[config.mk]
export PLATFORM = asap7
export DESIGN_NAME = secure_port_receiver
export DESIGN_NICKNAME = d
export VERILOG_FILES = /design/src/rtl/secure_port_receiver.sv
export SDC_FILE = /design/constraint.sdc
export NUM_CORES = 1
export LEC_CHECK = 0
export ABC_AREA = 1
export BUFFER_PORTS_ARGS = -buffer_cell BUFx3_ASAP7_75t_R
export CAP_MARGIN = 15
export CORE_ASPECT_RATIO = 1.75
export CORE_UTILIZATION = 35
export CORNER = TC
export DETAILED_ROUTE_END_ITERATION = 6
export PLACE_DENSITY = 0.63
export SLEW_MARGIN = 20
export SYNTH_ARGS = -nofsm -noshare
export SYNTH_HDL_FRONTEND = slang
export SYNTH_SLANG_ARGS = --single-unit
[constraint.sdc]
# times in ps, capacitances in fF
create_clock -name clk -period 310 [get_ports clk]
set_clock_uncertainty 5 [all_clocks]
set_input_delay 15.5 -clock clk [delete_from_list [all_inputs] [get_ports clk]]
set_output_delay 15.5 -clock clk [all_outputs]
set_load 2 [all_outputs]
[src/rtl/secure_port_receiver.sv]
// Secure router port receiver: Hamming(7,4) single-error correction feeding a
// small valid/ready FIFO, with corrected-error statistics and a tamper-alarm FSM.
module secure_port_receiver #(
  parameter int DEPTH    = 4,
  parameter int CNT_W    = 8,
  parameter int WARN_TH  = 2,
  parameter int ALARM_TH = 4
) (
  input  logic                     clk,
  input  logic                     rst_n,
  input  logic                     in_valid,
  output logic                     in_ready,
  input  logic [0:6]               din,
  output logic                     out_valid,
  input  logic                     out_ready,
  output logic [0:3]               dout,
  output logic                     out_corr,
  output logic [$clog2(DEPTH):0]   fifo_count,
  output logic [CNT_W-1:0]         err_count,
  output logic                     alarm,
  input  logic                     clear_alarm
);

  localparam int AW = $clog2(DEPTH);
  localparam int CW = $clog2(ALARM_TH + 1);

  typedef enum logic [1:0] {ST_OK, ST_WARN, ST_ALARM} state_t;

  function automatic logic [CNT_W-1:0] sat_inc(input logic [CNT_W-1:0] v);
    return (&v) ? v : v + 1'b1;
  endfunction

  logic [2:0]      w_syn;
  logic [0:6]      w_cw;
  logic [0:3]      w_data;
  logic            w_corr;
  logic            w_full;
  logic            w_empty;
  logic            w_push;
  logic            w_pop;
  state_t          w_state_nxt;
  logic [CW-1:0]   w_consec_nxt;

  logic [4:0]      r_mem [DEPTH];
  logic [AW-1:0]   r_wptr;
  logic [AW-1:0]   r_rptr;
  logic [AW:0]     r_count;
  logic [CNT_W-1:0] r_err;
  state_t          r_state;
  logic [CW-1:0]   r_consec;

  // Decode: syndrome names the 1-based position of the flipped bit
  always_comb begin
    w_syn[0] = din[0] ^ din[2] ^ din[4] ^ din[6];
    w_syn[1] = din[1] ^ din[2] ^ din[5] ^ din[6];
    w_syn[2] = din[3] ^ din[4] ^ din[5] ^ din[6];
    for (int i = 0; i < 7; i++) begin
      w_cw[i] = din[i] ^ (w_syn == 3'(i + 1));
    end
    w_data = {w_cw[2], w_cw[4], w_cw[5], w_cw[6]};
    w_corr = (w_syn != 3'd0);
  end

  assign w_full  = (r_count == (AW + 1)'(DEPTH));
  assign w_empty = (r_count == '0);
  assign in_ready = !w_full && (r_state != ST_ALARM);
  assign w_push  = in_valid && in_ready;
  assign w_pop   = !w_empty && out_ready;

  assign out_valid  = !w_empty;
  assign dout       = w_empty ? 4'b0000 : r_mem[r_rptr][4:1];
  assign out_corr   = w_empty ? 1'b0 : r_mem[r_rptr][0];
  assign fifo_count = r_count;
  assign err_count  = r_err;
  assign alarm      = (r_state == ST_ALARM);

  // Storage carries no reset; emptiness gates what is visible at the head
  always_ff @(posedge clk) begin
    if (w_push) r_mem[r_wptr] <= {w_data, w_corr};
  end

  always_ff @(posedge clk or negedge rst_n) begin
    if (!rst_n) begin
      r_wptr  <= '0;
      r_rptr  <= '0;
      r_count <= '0;
      r_err   <= '0;
    end else begin
      if (w_push) r_wptr <= r_wptr + 1'b1;
      if (w_pop)  r_rptr <= r_rptr + 1'b1;
      case ({w_push, w_pop})
        2'b10:   r_count <= r_count + 1'b1;
        2'b01:   r_count <= r_count - 1'b1;
        default: r_count <= r_count;
      endcase
      if (w_push && w_corr) r_err <= sat_inc(r_err);
    end
  end

  always_ff @(posedge clk or negedge rst_n) begin
    if (!rst_n) begin
      r_state  <= ST_OK;
      r_consec <= '0;
    end else begin
      r_state  <= w_state_nxt;
      r_consec <= w_consec_nxt;
    end
  end

  // clear_alarm overrides any push-driven transition in the same cycle
  always_comb begin
    w_state_nxt  = r_state;
    w_consec_nxt = r_consec;
    if (clear_alarm) begin
      w_state_nxt  = ST_OK;
      w_consec_nxt = '0;
    end else if (w_push) begin
      w_consec_nxt = w_corr ? r_consec + 1'b1 : '0;
      case (r_state)
        ST_OK: begin
          if (w_corr && (w_consec_nxt >= CW'(WARN_TH))) w_state_nxt = ST_WARN;
        end
        ST_WARN: begin
          if (!w_corr) w_state_nxt = ST_OK;
          else if (w_consec_nxt >= CW'(ALARM_TH)) w_state_nxt = ST_ALARM;
        end
        default: w_state_nxt = r_state;
      endcase
    end
  end

endmodule

==> impl_metrics.py, run 1 <==
metrics = {
    "die": {
        "fp.dieW_um": 9.52,
        "start_util_pct": 35.8,
        "dieHeight_um": 15.2,
        "core_area_um2": 96.6,
        "rows": 48,
        "ios": 31,
        "die_area_um2": 144,
    },
    "finish": {
        "multiInputGateArea_um2": 18.2,
        "drive_gt1_share_pct": 35.3,
        "stdcell_area_um2": 42.7,
        "fillers": 527,
        "n_antenna_cell": 0,
        "area_growth_syn_to_layout_pct": 23.4,
        "finalNetCount": 345,
        "seq_area_um2": 13.4,
    },
    "yosys": {
        "synth_comb_area_leader": "compound AO/OA/AOI/OAI gates",
        "ys_warn_count": 1,
        "synth.distinct_cells": 34,
        "synth_xor_area_share_pct": 11.8,
        "syn-cell-area_um2": 34.6,
        "synth-compound-area-share_pct": 20.8,
        "synth-async-reset-ratio_pct": 50.0,
        "ys_seq_elements": 40,
        "synth.most_common_cell": "INVx1",
        "ys_seq_area_share_pct": 38.8,
        "netlist.area_leader.share_pct": 21.9,
        "ys.flop_type": "DFFHQNx1",
        "synth_cells": 264,
        "yosys-top-cells-area": "DFFASRHQNx1, DFFHQNx1, XOR2x2",
        "yosys.area_share.simple_pct": 20.0,
        "syn_area_per_cell_um2": 0.131,
        "yosysTopAreaCell": "DFFASRHQNx1",
        "synthAdderAreaFrac_pct": 0,
        "synthTopCellsByCount": "INVx1, AO21x1, NAND2x1",
    },
    "worst_setup_path": {
        "worst_setup_path_end_kind": "flip-flop",
        "cp_cell_sequence": "INVx4, NOR2x2, AO21x2, INVx4, AND2x6, INVx6, NOR2x2, INVx4, OR3x1, XOR2x2",
        "start_kind": "flip-flop",
        "critical_path.max_stage_delay_ps": 74,
        "cp_common_cell": "INVx4",
        "critPathBufInv": 4,
        "cp.arrival_ps": 337,
        "crit_slowest_cell": "DFFASRHQNx1",
        "cp_max_fo": 7,
        "cp.required_ps": 346,
        "path_class": "flip-flop to flip-flop",
        "critPathTopFamily": "simple AND/OR/NAND/NOR gates",
    },
    "hold_path": {
        "hp-class": "input pin to asynchronous set/reset pin",
    },
    "pwr": {
        "cell_internal_pwr_mw": 0.621,
        "switching_share_pct": 37.8,
        "p_comb_share_pct": 57.0,
        "switching_power_mw": 0.377,
        "seq_power_share_pct": 33.0,
        "p_per_area_nw_per_um2": 23400,
        "pwr-share-clk_pct": 10.0,
        "ir_drop_uv": 4110,
        "p_leak_nw": 30.8,
    },
    "global_routing": {
        "grt_pass1_vias": 2344,
        "grt-ovfl-total": 0,
        "grt_pass1_wl_mm": 1.01,
        "grt_max_degree": 21,
        "grt_usage_pct": 5.55,
    },
    "place": {
        "gp_congestion": 0.538,
        "place_area_um2": 41.0,
        "port_buffers": 30,
        "dp_hpwl_um": 496,
    },
    "timing": {
        "achievable-frequency_mhz": 3320,
        "maxSlewViolCount": 0,
        "setup_violations": 0,
        "slew_headroom_pct": 70.5,
        "worst_pin_slew_ps": 94.5,
        "whs_ps": 5.76,
        "finalCritPeriodShare_pct": 97.2,
        "period_needed_ps": 301,
        "hold_violations": 0,
    },
    "clock_network": {
        "clk_pin_slew_worst_paths_ps": 23,
        "htreeDepth": 2,
        "numCtsBuffers": 5,
        "clock_sinks": 40,
        "ctsResizeCount": 0,
        "clockBufferDepth": 2,
        "cts_tree": "done",
        "root_buffer": "BUFx4",
        "worstSkewPairLatency_ps": 57,
    },
    "job": {
        "maxCapViolations": 0,
    },
    "routing": {
        "vias": 2269,
        "postRouteAntennaNets": 0,
        "dr.pass1.iters": 3,
        "vias_per_cell": 5.28,
        "route.detailed.drc": 0,
        "wl_per_cell_um": 1.42,
        "drt_iter0_markers": 23,
        "routed_wl_um": 611,
    },
    "outcome": {
        "status": "completed",
    },
}
## power by group through the flow
stage                     Sequential, mW  Combinational (mW)  Clock, mW
after global placement             0.335               0.561          0
after detailed placement           0.336               0.563          0
after CTS                          0.331               0.567      0.101
after global routing               0.335               0.598      0.106
after floorplan                    0.334               0.436          0
final                              0.329               0.568      0.100
## per-stage QoR
step	worst slack (ps)	cells	utilization, %	TNS, ps	total power [mW]
2_1_floorplan	10.9	283	-	0	0.770
3_3_place_gp	13.5	412	42.5	0	0.895
3_5_place_dp	10.4	412	42.5	0	0.899
4_1_cts	6.00	427	43.9	0	0.999
5_1_grt	-0.112	430	44.2	-0.112	1.04
6_report	8.65	430	44.2	0	0.998
## layout by cell type (no fill, tap or decap), types with 3 or more instances in the layout
cell	count
AND3x1	9
AOI21x1	9
BUFx3	43
DFFHQNx1	20
TIEHIx1	20
INVx1	39
NAND2x1	25
NOR2x2	4
XOR2x2	20
NOR2x1	18
BUFx4	6
OR3x1	5
AND2x2	8
AO21x1	34
OAI21x1	5
DFFASRHQNx1	20
OA21x2	15
BUFx2	7
INVx4	3
## worst reg2reg max path: stages (launching register included)
cell and delay [ps]:
DFFASRHQNx1 74, INVx4 17, NOR2x2 12, AO21x2 31, INVx4 9, AND2x6 28
INVx6 12, NOR2x2 19, INVx4 11, OR3x1 34, XOR2x2 35
## kinds of logic after synthesis
group,Yosys count
DFF,40
buffers and inverters,53
xor gates and xnor gates,25
other,1
AOI/OAI and AO/OA,71
and+or+nand+nor,74
## per-layer routing
metal	GRT usage (%)	wire (µm)
M7	0	0
M6	0	0
M5	1.96	19
M4	2.05	35
M3	13.3	359
M2	9.30	197
## state kept, by name, summed over array words and instances, names as in the netlist
| register | flops |
|---|---|
| r_state | 2 |
| r_wptr | 2 |
| r_rptr | 2 |
| r_consec | 3 |
| err_count | 8 |
| fifo_count | 3 |
| r_mem | 20 |
## worst paths after layout
path	slack, ps	from	endpoint	cells after the start
setup / recovery	9	r_state[0]	err_count[5]	10
hold / removal	6	rst_n	r_state[1]	4
setup reg to reg	9	r_state[0]	err_count[5]	10
hold reg to reg	64	r_mem[1][3]	r_mem[1][3]	2
max in group asynchronous	267	rst_n	r_rptr[1]	4
min in group clk	9	clear_alarm	r_consec[1]	4
## area by class of cell
class                      instances  area share, %
multi-input combinational        170           42.6
sequential                        40           31.4
timing repair buffer              50           10.0
tap                               96           6.56
inverter                          46           5.33
tie                               20           2.05
clock buffer                       7           1.91
clock inverter                     1          0.171
## repair_timing
| action | 4_1_cts | 5_1_grt |
|---|---|---|
| hold endpoints to repair | 26 | 0 |
| setup buffers | 0 | 3 |
| endpoints found under the setup margin | 0 | 2 |
| hold buffers | 7 | 0 |
Power figures use the tool's default switching activity.
==> run 2: changes to the inputs <==
SETUP_SLACK_MARGIN = 10.0   (was default)
==> impl_metrics.py, run 2 (same netlist as run 1, synthesis figures left out) <==
metrics = {
    "finish": {
        "final_cell_mix": "BUFx3, INVx1, AO21x1",
        "mostFrequentLayoutCell": "BUFx3",
        "stdcell_count": 437,
        "drive_gt1_share_pct": 36.7,
        "area_growth_syn_to_layout_pct": 25.3,
        "fillers": 530,
        "stdcell_area_um2": 43.4,
        "n_antenna_cell": 0,
        "largest_register_ffs": 20,
        "final_util_pct": 44.9,
        "finalNetCount": 352,
        "top_register": "r_mem",
    },
    "die": {
        "dieHeight_um": 15.2,
        "die_area_um2": 144,
        "core_area_um2": 96.6,
        "fp.dieW_um": 9.52,
        "start_util_pct": 35.8,
        "rows": 48,
        "ios": 31,
    },
    "timing": {
        "finalCritPeriodShare_pct": 94.2,
        "setup_violations": 0,
        "setup_ws_ps": 18.0,
        "maxSlewViolCount": 0,
        "finalSetupTns_ps": 0,
        "rsz0062_at_grt": "false",
        "whs_ps": 6.72,
        "achievable-frequency_mhz": 3420,
        "hold_violations": 0,
        "slew_headroom_pct": 69.8,
        "worst_pin_slew_ps": 96.7,
        "period_needed_ps": 292,
    },
    "worst_setup_path": {
        "worst_setup_path_end_kind": "flip-flop",
        "start_kind": "flip-flop",
        "path_class": "flip-flop to flip-flop",
        "cp.required_ps": 346,
        "cp.arrival_ps": 328,
        "cp_max_fo": 5,
    },
    "pwr": {
        "p_total_mw": 1.01,
        "seq_power_share_pct": 32.5,
        "switching_power_mw": 0.380,
        "p_comb_share_pct": 57.6,
        "switching_share_pct": 37.6,
        "p_leak_nw": 31.9,
        "ir_drop_uv": 4120,
        "pwr-share-clk_pct": 9.9,
        "p_per_area_nw_per_um2": 23300,
        "cell_internal_pwr_mw": 0.632,
    },
    "place": {
        "dp_hpwl_um": 496,
        "port_buffers": 30,
        "dp_slack_ps": 10.4,
        "dp_cells": 412,
        "gp_congestion": 0.538,
        "place_area_um2": 41.0,
    },
    "routing": {
        "highest_layer": "M5",
        "wl_m3_um": 367,
        "drt_iter0_markers": 20,
        "dr.pass1.iters": 3,
        "wl_m2_um": 195,
        "vias_per_cell": 5.24,
        "wl_per_cell_um": 1.42,
        "routed_wl_um": 620,
        "wl_m4_um": 37,
        "postRouteAntennaNets": 0,
        "vias": 2290,
        "route.detailed.drc": 0,
    },
    "clock_network": {
        "numCtsBuffers": 5,
        "clockBufferDepth": 2,
        "root_buffer": "BUFx4",
        "htreeDepth": 2,
        "cts_tree": "done",
        "clk_pin_slew_worst_paths_ps": 23,
        "clock_sinks": 40,
        "worstSkewPairLatency_ps": 57,
    },
    "global_routing": {
        "grt_pass1_vias": 2366,
        "grt_max_degree": 21,
        "grt_usage_pct": 5.58,
        "grt_pass1_wl_mm": 1.02,
        "grt-ovfl-total": 0,
    },
    "outcome": {
        "status": "completed",
    },
    "job": {
        "maxCapViolations": 0,
    },
    "hold_path": {
        "hp-class": "input pin to asynchronous set/reset pin",
    },
}
## run 2: cell count changes in the layout (fill, tap and decap cells not counted)
cell,before,now
BUFx6f,0,1
BUFx3,43,49
## run 2: per-layer routing
layer | track usage [%] | up-vias
M1 | - | 959
M2 | 9.40 | 1245
M3 | 13.4 | 68
M4 | 2.05 | 18
M5 | 1.96 | 0
M6 | 0 | 0
M7 | 0 | -
## run 2: worst max-delay path: stages (launching register included)
cell and delay (ps):
DFFASRHQNx1 73, INVx4 15, NOR2x2 11, AO21x2 31, INVx4 9, AND2x6 26
INVx6 9, NOR2x2 18, INVx4 11, OR3x1 32, XOR2x2 34
## run 2: power groups by stage
stage	Clock (mW)	Sequential, mW	Combinational [mW]
after floorplan	0	0.334	0.436
after global placement	0	0.335	0.561
after detailed placement	0	0.336	0.563
after CTS	0.101	0.331	0.575
after global routing	0.106	0.335	0.612
final	0.100	0.329	0.583
## run 2: path summary, 6_finish.rpt
| path | start | end | slack (ps) | cells past startpoint |
|---|---|---|---|---|
| setup reg to reg | r_state[0] | err_count[5] | 18 | 10 |
| hold / removal | rst_n | err_count[0] | 7 | 4 |
| setup / recovery | r_state[0] | err_count[5] | 18 | 10 |
| min in group clk | clear_alarm | r_consec[1] | 9 | 4 |
| max in group asynchronous | rst_n | r_rptr[1] | 268 | 4 |
| hold reg to reg | r_mem[1][3] | r_mem[1][3] | 64 | 2 |
## run 2: final cells by class
| cell class | count | area, µm² | share of cell area [%] |
|---|---|---|---|
| clock inverters | 1 | 0.0729 | 0.168 |
| flip-flops and latches | 40 | 13.4 | 30.9 |
| multi-input cells | 170 | 18.2 | 41.9 |
| well taps | 96 | 2.80 | 6.45 |
| inverters | 46 | 2.27 | 5.24 |
| tie cells | 20 | 0.875 | 2.02 |
| clock buffers | 7 | 0.816 | 1.88 |
| repair buffers | 57 | 4.94 | 11.4 |
## run 2: what timing repair did
item / in CTS / in global routing
hold buffers: 7 / 0
gates resized for setup: 0 / 0
setup buffers: 3 / 7
pin swaps: 0 / 6
endpoints found under the setup margin: 2 / 4
endpoints found under the hold margin: 26 / 0
==> run 3: changes to the inputs <==
CTS_BUF_LIST = BUFx4_ASAP7_75t_R   (was default)
==> impl_metrics.py, run 3 (same netlist as run 1, synthesis figures left out) <==
metrics = {
    "place": {
        "dp_slack_ps": 10.4,
        "port_buffers": 30,
        "dp_hpwl_um": 496,
        "gp_congestion": 0.538,
    },
    "finish": {
        "area_growth_syn_to_layout_pct": 24.9,
        "n_antenna_cell": 0,
        "seq_area_um2": 13.4,
        "largest_register_ffs": 20,
        "finalNetCount": 352,
        "top_register": "r_mem",
        "multiInputGateArea_um2": 18.2,
        "final_util_pct": 44.8,
        "fillers": 532,
        "mostFrequentLayoutCell": "BUFx3",
        "final_cell_mix": "BUFx3, INVx1, AO21x1",
        "drive_gt1_share_pct": 36.7,
    },
    "worst_setup_path": {
        "rr_worst_depth": 10,
        "cp_common_cell": "INVx4",
        "cp_max_fo": 5,
        "critical_path.max_stage_delay_ps": 73,
        "reg2reg_to": "err_count[5]",
        "r2r_slack_ps": 18,
        "cp.arrival_ps": 328,
        "path_class": "flip-flop to flip-flop",
        "crit_start": "r_state[0]",
        "crit_slowest_cell": "DFFASRHQNx1",
        "start_kind": "flip-flop",
        "rr_startpoint": "r_state[0]",
        "cp_cell_sequence": "INVx4, NOR2x2, AO21x2, INVx4, AND2x6, INVx6, NOR2x2, INVx4, OR3x1, XOR2x2",
        "cp.required_ps": 346,
        "worst_setup_path_end_kind": "flip-flop",
    },
    "routing": {
        "dr.pass1.iters": 3,
        "postRouteAntennaNets": 0,
        "wl_m4_um": 38,
        "route.detailed.drc": 0,
        "vias": 2309,
        "wl_m2_um": 195,
        "wl_m3_um": 367,
        "vias_per_cell": 5.28,
        "drt_iter0_markers": 24,
        "wl_per_cell_um": 1.42,
        "routed_wl_um": 621,
    },
    "pwr": {
        "p_total_mw": 0.999,
        "p_per_area_nw_per_um2": 23100,
        "ir_drop_uv": 4120,
        "p_leak_nw": 31.6,
    },
    "timing": {
        "whs_ps": 6.00,
        "setup_violations": 0,
        "achievable-frequency_mhz": 3420,
        "rsz0062_at_grt": "false",
        "worst_pin_slew_ps": 94.8,
        "slew_headroom_pct": 70.4,
        "maxSlewViolCount": 0,
        "period_needed_ps": 292,
        "setup_ws_ps": 17.9,
        "hold_violations": 0,
        "finalSetupTns_ps": 0,
        "finalCritPeriodShare_pct": 94.2,
    },
    "die": {
        "start_util_pct": 35.8,
        "rows": 48,
        "fp.dieW_um": 9.52,
        "die_area_um2": 144,
        "ios": 31,
        "dieHeight_um": 15.2,
        "core_area_um2": 96.6,
    },
    "global_routing": {
        "grt_pass1_wl_mm": 1.02,
        "grt_pass1_vias": 2366,
        "grt_usage_pct": 5.58,
        "grt_max_degree": 21,
        "grt-ovfl-total": 0,
    },
    "clock_network": {
        "htreeDepth": 2,
        "clk_pin_slew_worst_paths_ps": 23,
        "cts_tree": "done",
        "clockBufferDepth": 2,
        "numCtsBuffers": 5,
        "root_buffer": "BUFx4",
        "worstSkewPairLatency_ps": 57,
        "clock_sinks": 40,
    },
    "hold_path": {
        "hp-class": "input pin to asynchronous set/reset pin",
    },
    "outcome": {
        "status": "completed",
    },
    "job": {
        "maxCapViolations": 0,
    },
}
run 3: cell types whose count changed in the layout (fill, tap and decap cells not counted):
cell    before  now
INVx2        2    3
BUFx10       1    0
run 3: where the power goes:
group	switching, mW	internal [mW]
Clock	0.0505	0.0370
Combinational	0.275	0.307
Sequential	0.0545	0.275
run 3: stage by stage:
stage               instances  cell area (µm²)
global route              437             43.2
CTS                       430             42.6
floorplan                 283             35.4
global placement          412             41.0
finish                    437             43.2
detailed placement        412             41.0
run 3: critical path, delay by kind of cell, from the launching register on:
family | cells | cell delay (ps)
xor gates and xnor gates | 1 | 34
and+or+nand+nor | 4 | 87
DFF | 1 | 73
AOI/OAI and AO/OA | 1 | 31
buffers and inverters | 4 | 45
run 3: worst max path at each step:
| stage | depth (start not counted) | end | slack, ps |
|---|---|---|---|
| floorplan | 9 | err_count[3] | 11 |
| global placement | 10 | err_count[5] | 14 |
| detailed placement | 10 | err_count[3] | 10 |
| CTS | 8 | err_count[5] | 13 |
| global route | 10 | err_count[2] | 10 |
| finish | 10 | err_count[5] | 18 |
run 3: layout make-up:
class	count	area share, %
Multi-Input combinational cell	170	42.1
Clock buffer	6	1.42
Timing Repair Buffer	57	11.4
Clock inverter	2	0.304
Tap cell	96	6.48
Inverter	46	5.26
Sequential cell	40	31.0
Tie cell	20	2.02
run 3: what timing repair did:
item / 4_1_cts / 5_1_grt
pin swaps: 0 / 6
setup buffers: 3 / 7
hold buffers: 7 / 0
endpoints found under the hold margin: 26 / 0
resized for setup: 0 / 0
gates cloned: 0 / 0
endpoints found under the setup margin: 2 / 4
run 3: per-layer routing:
layer / GRT usage [%] / vias to the layer above / share of wire, %
M1: - / 959 / -
M2: 9.38 / 1260 / 31
M3: 13.4 / 72 / 59
M4: 2.05 / 18 / 6.1
M5: 1.96 / 0 / 3.2
M6: 0 / 0 / 0
M7: 0 / - / 0
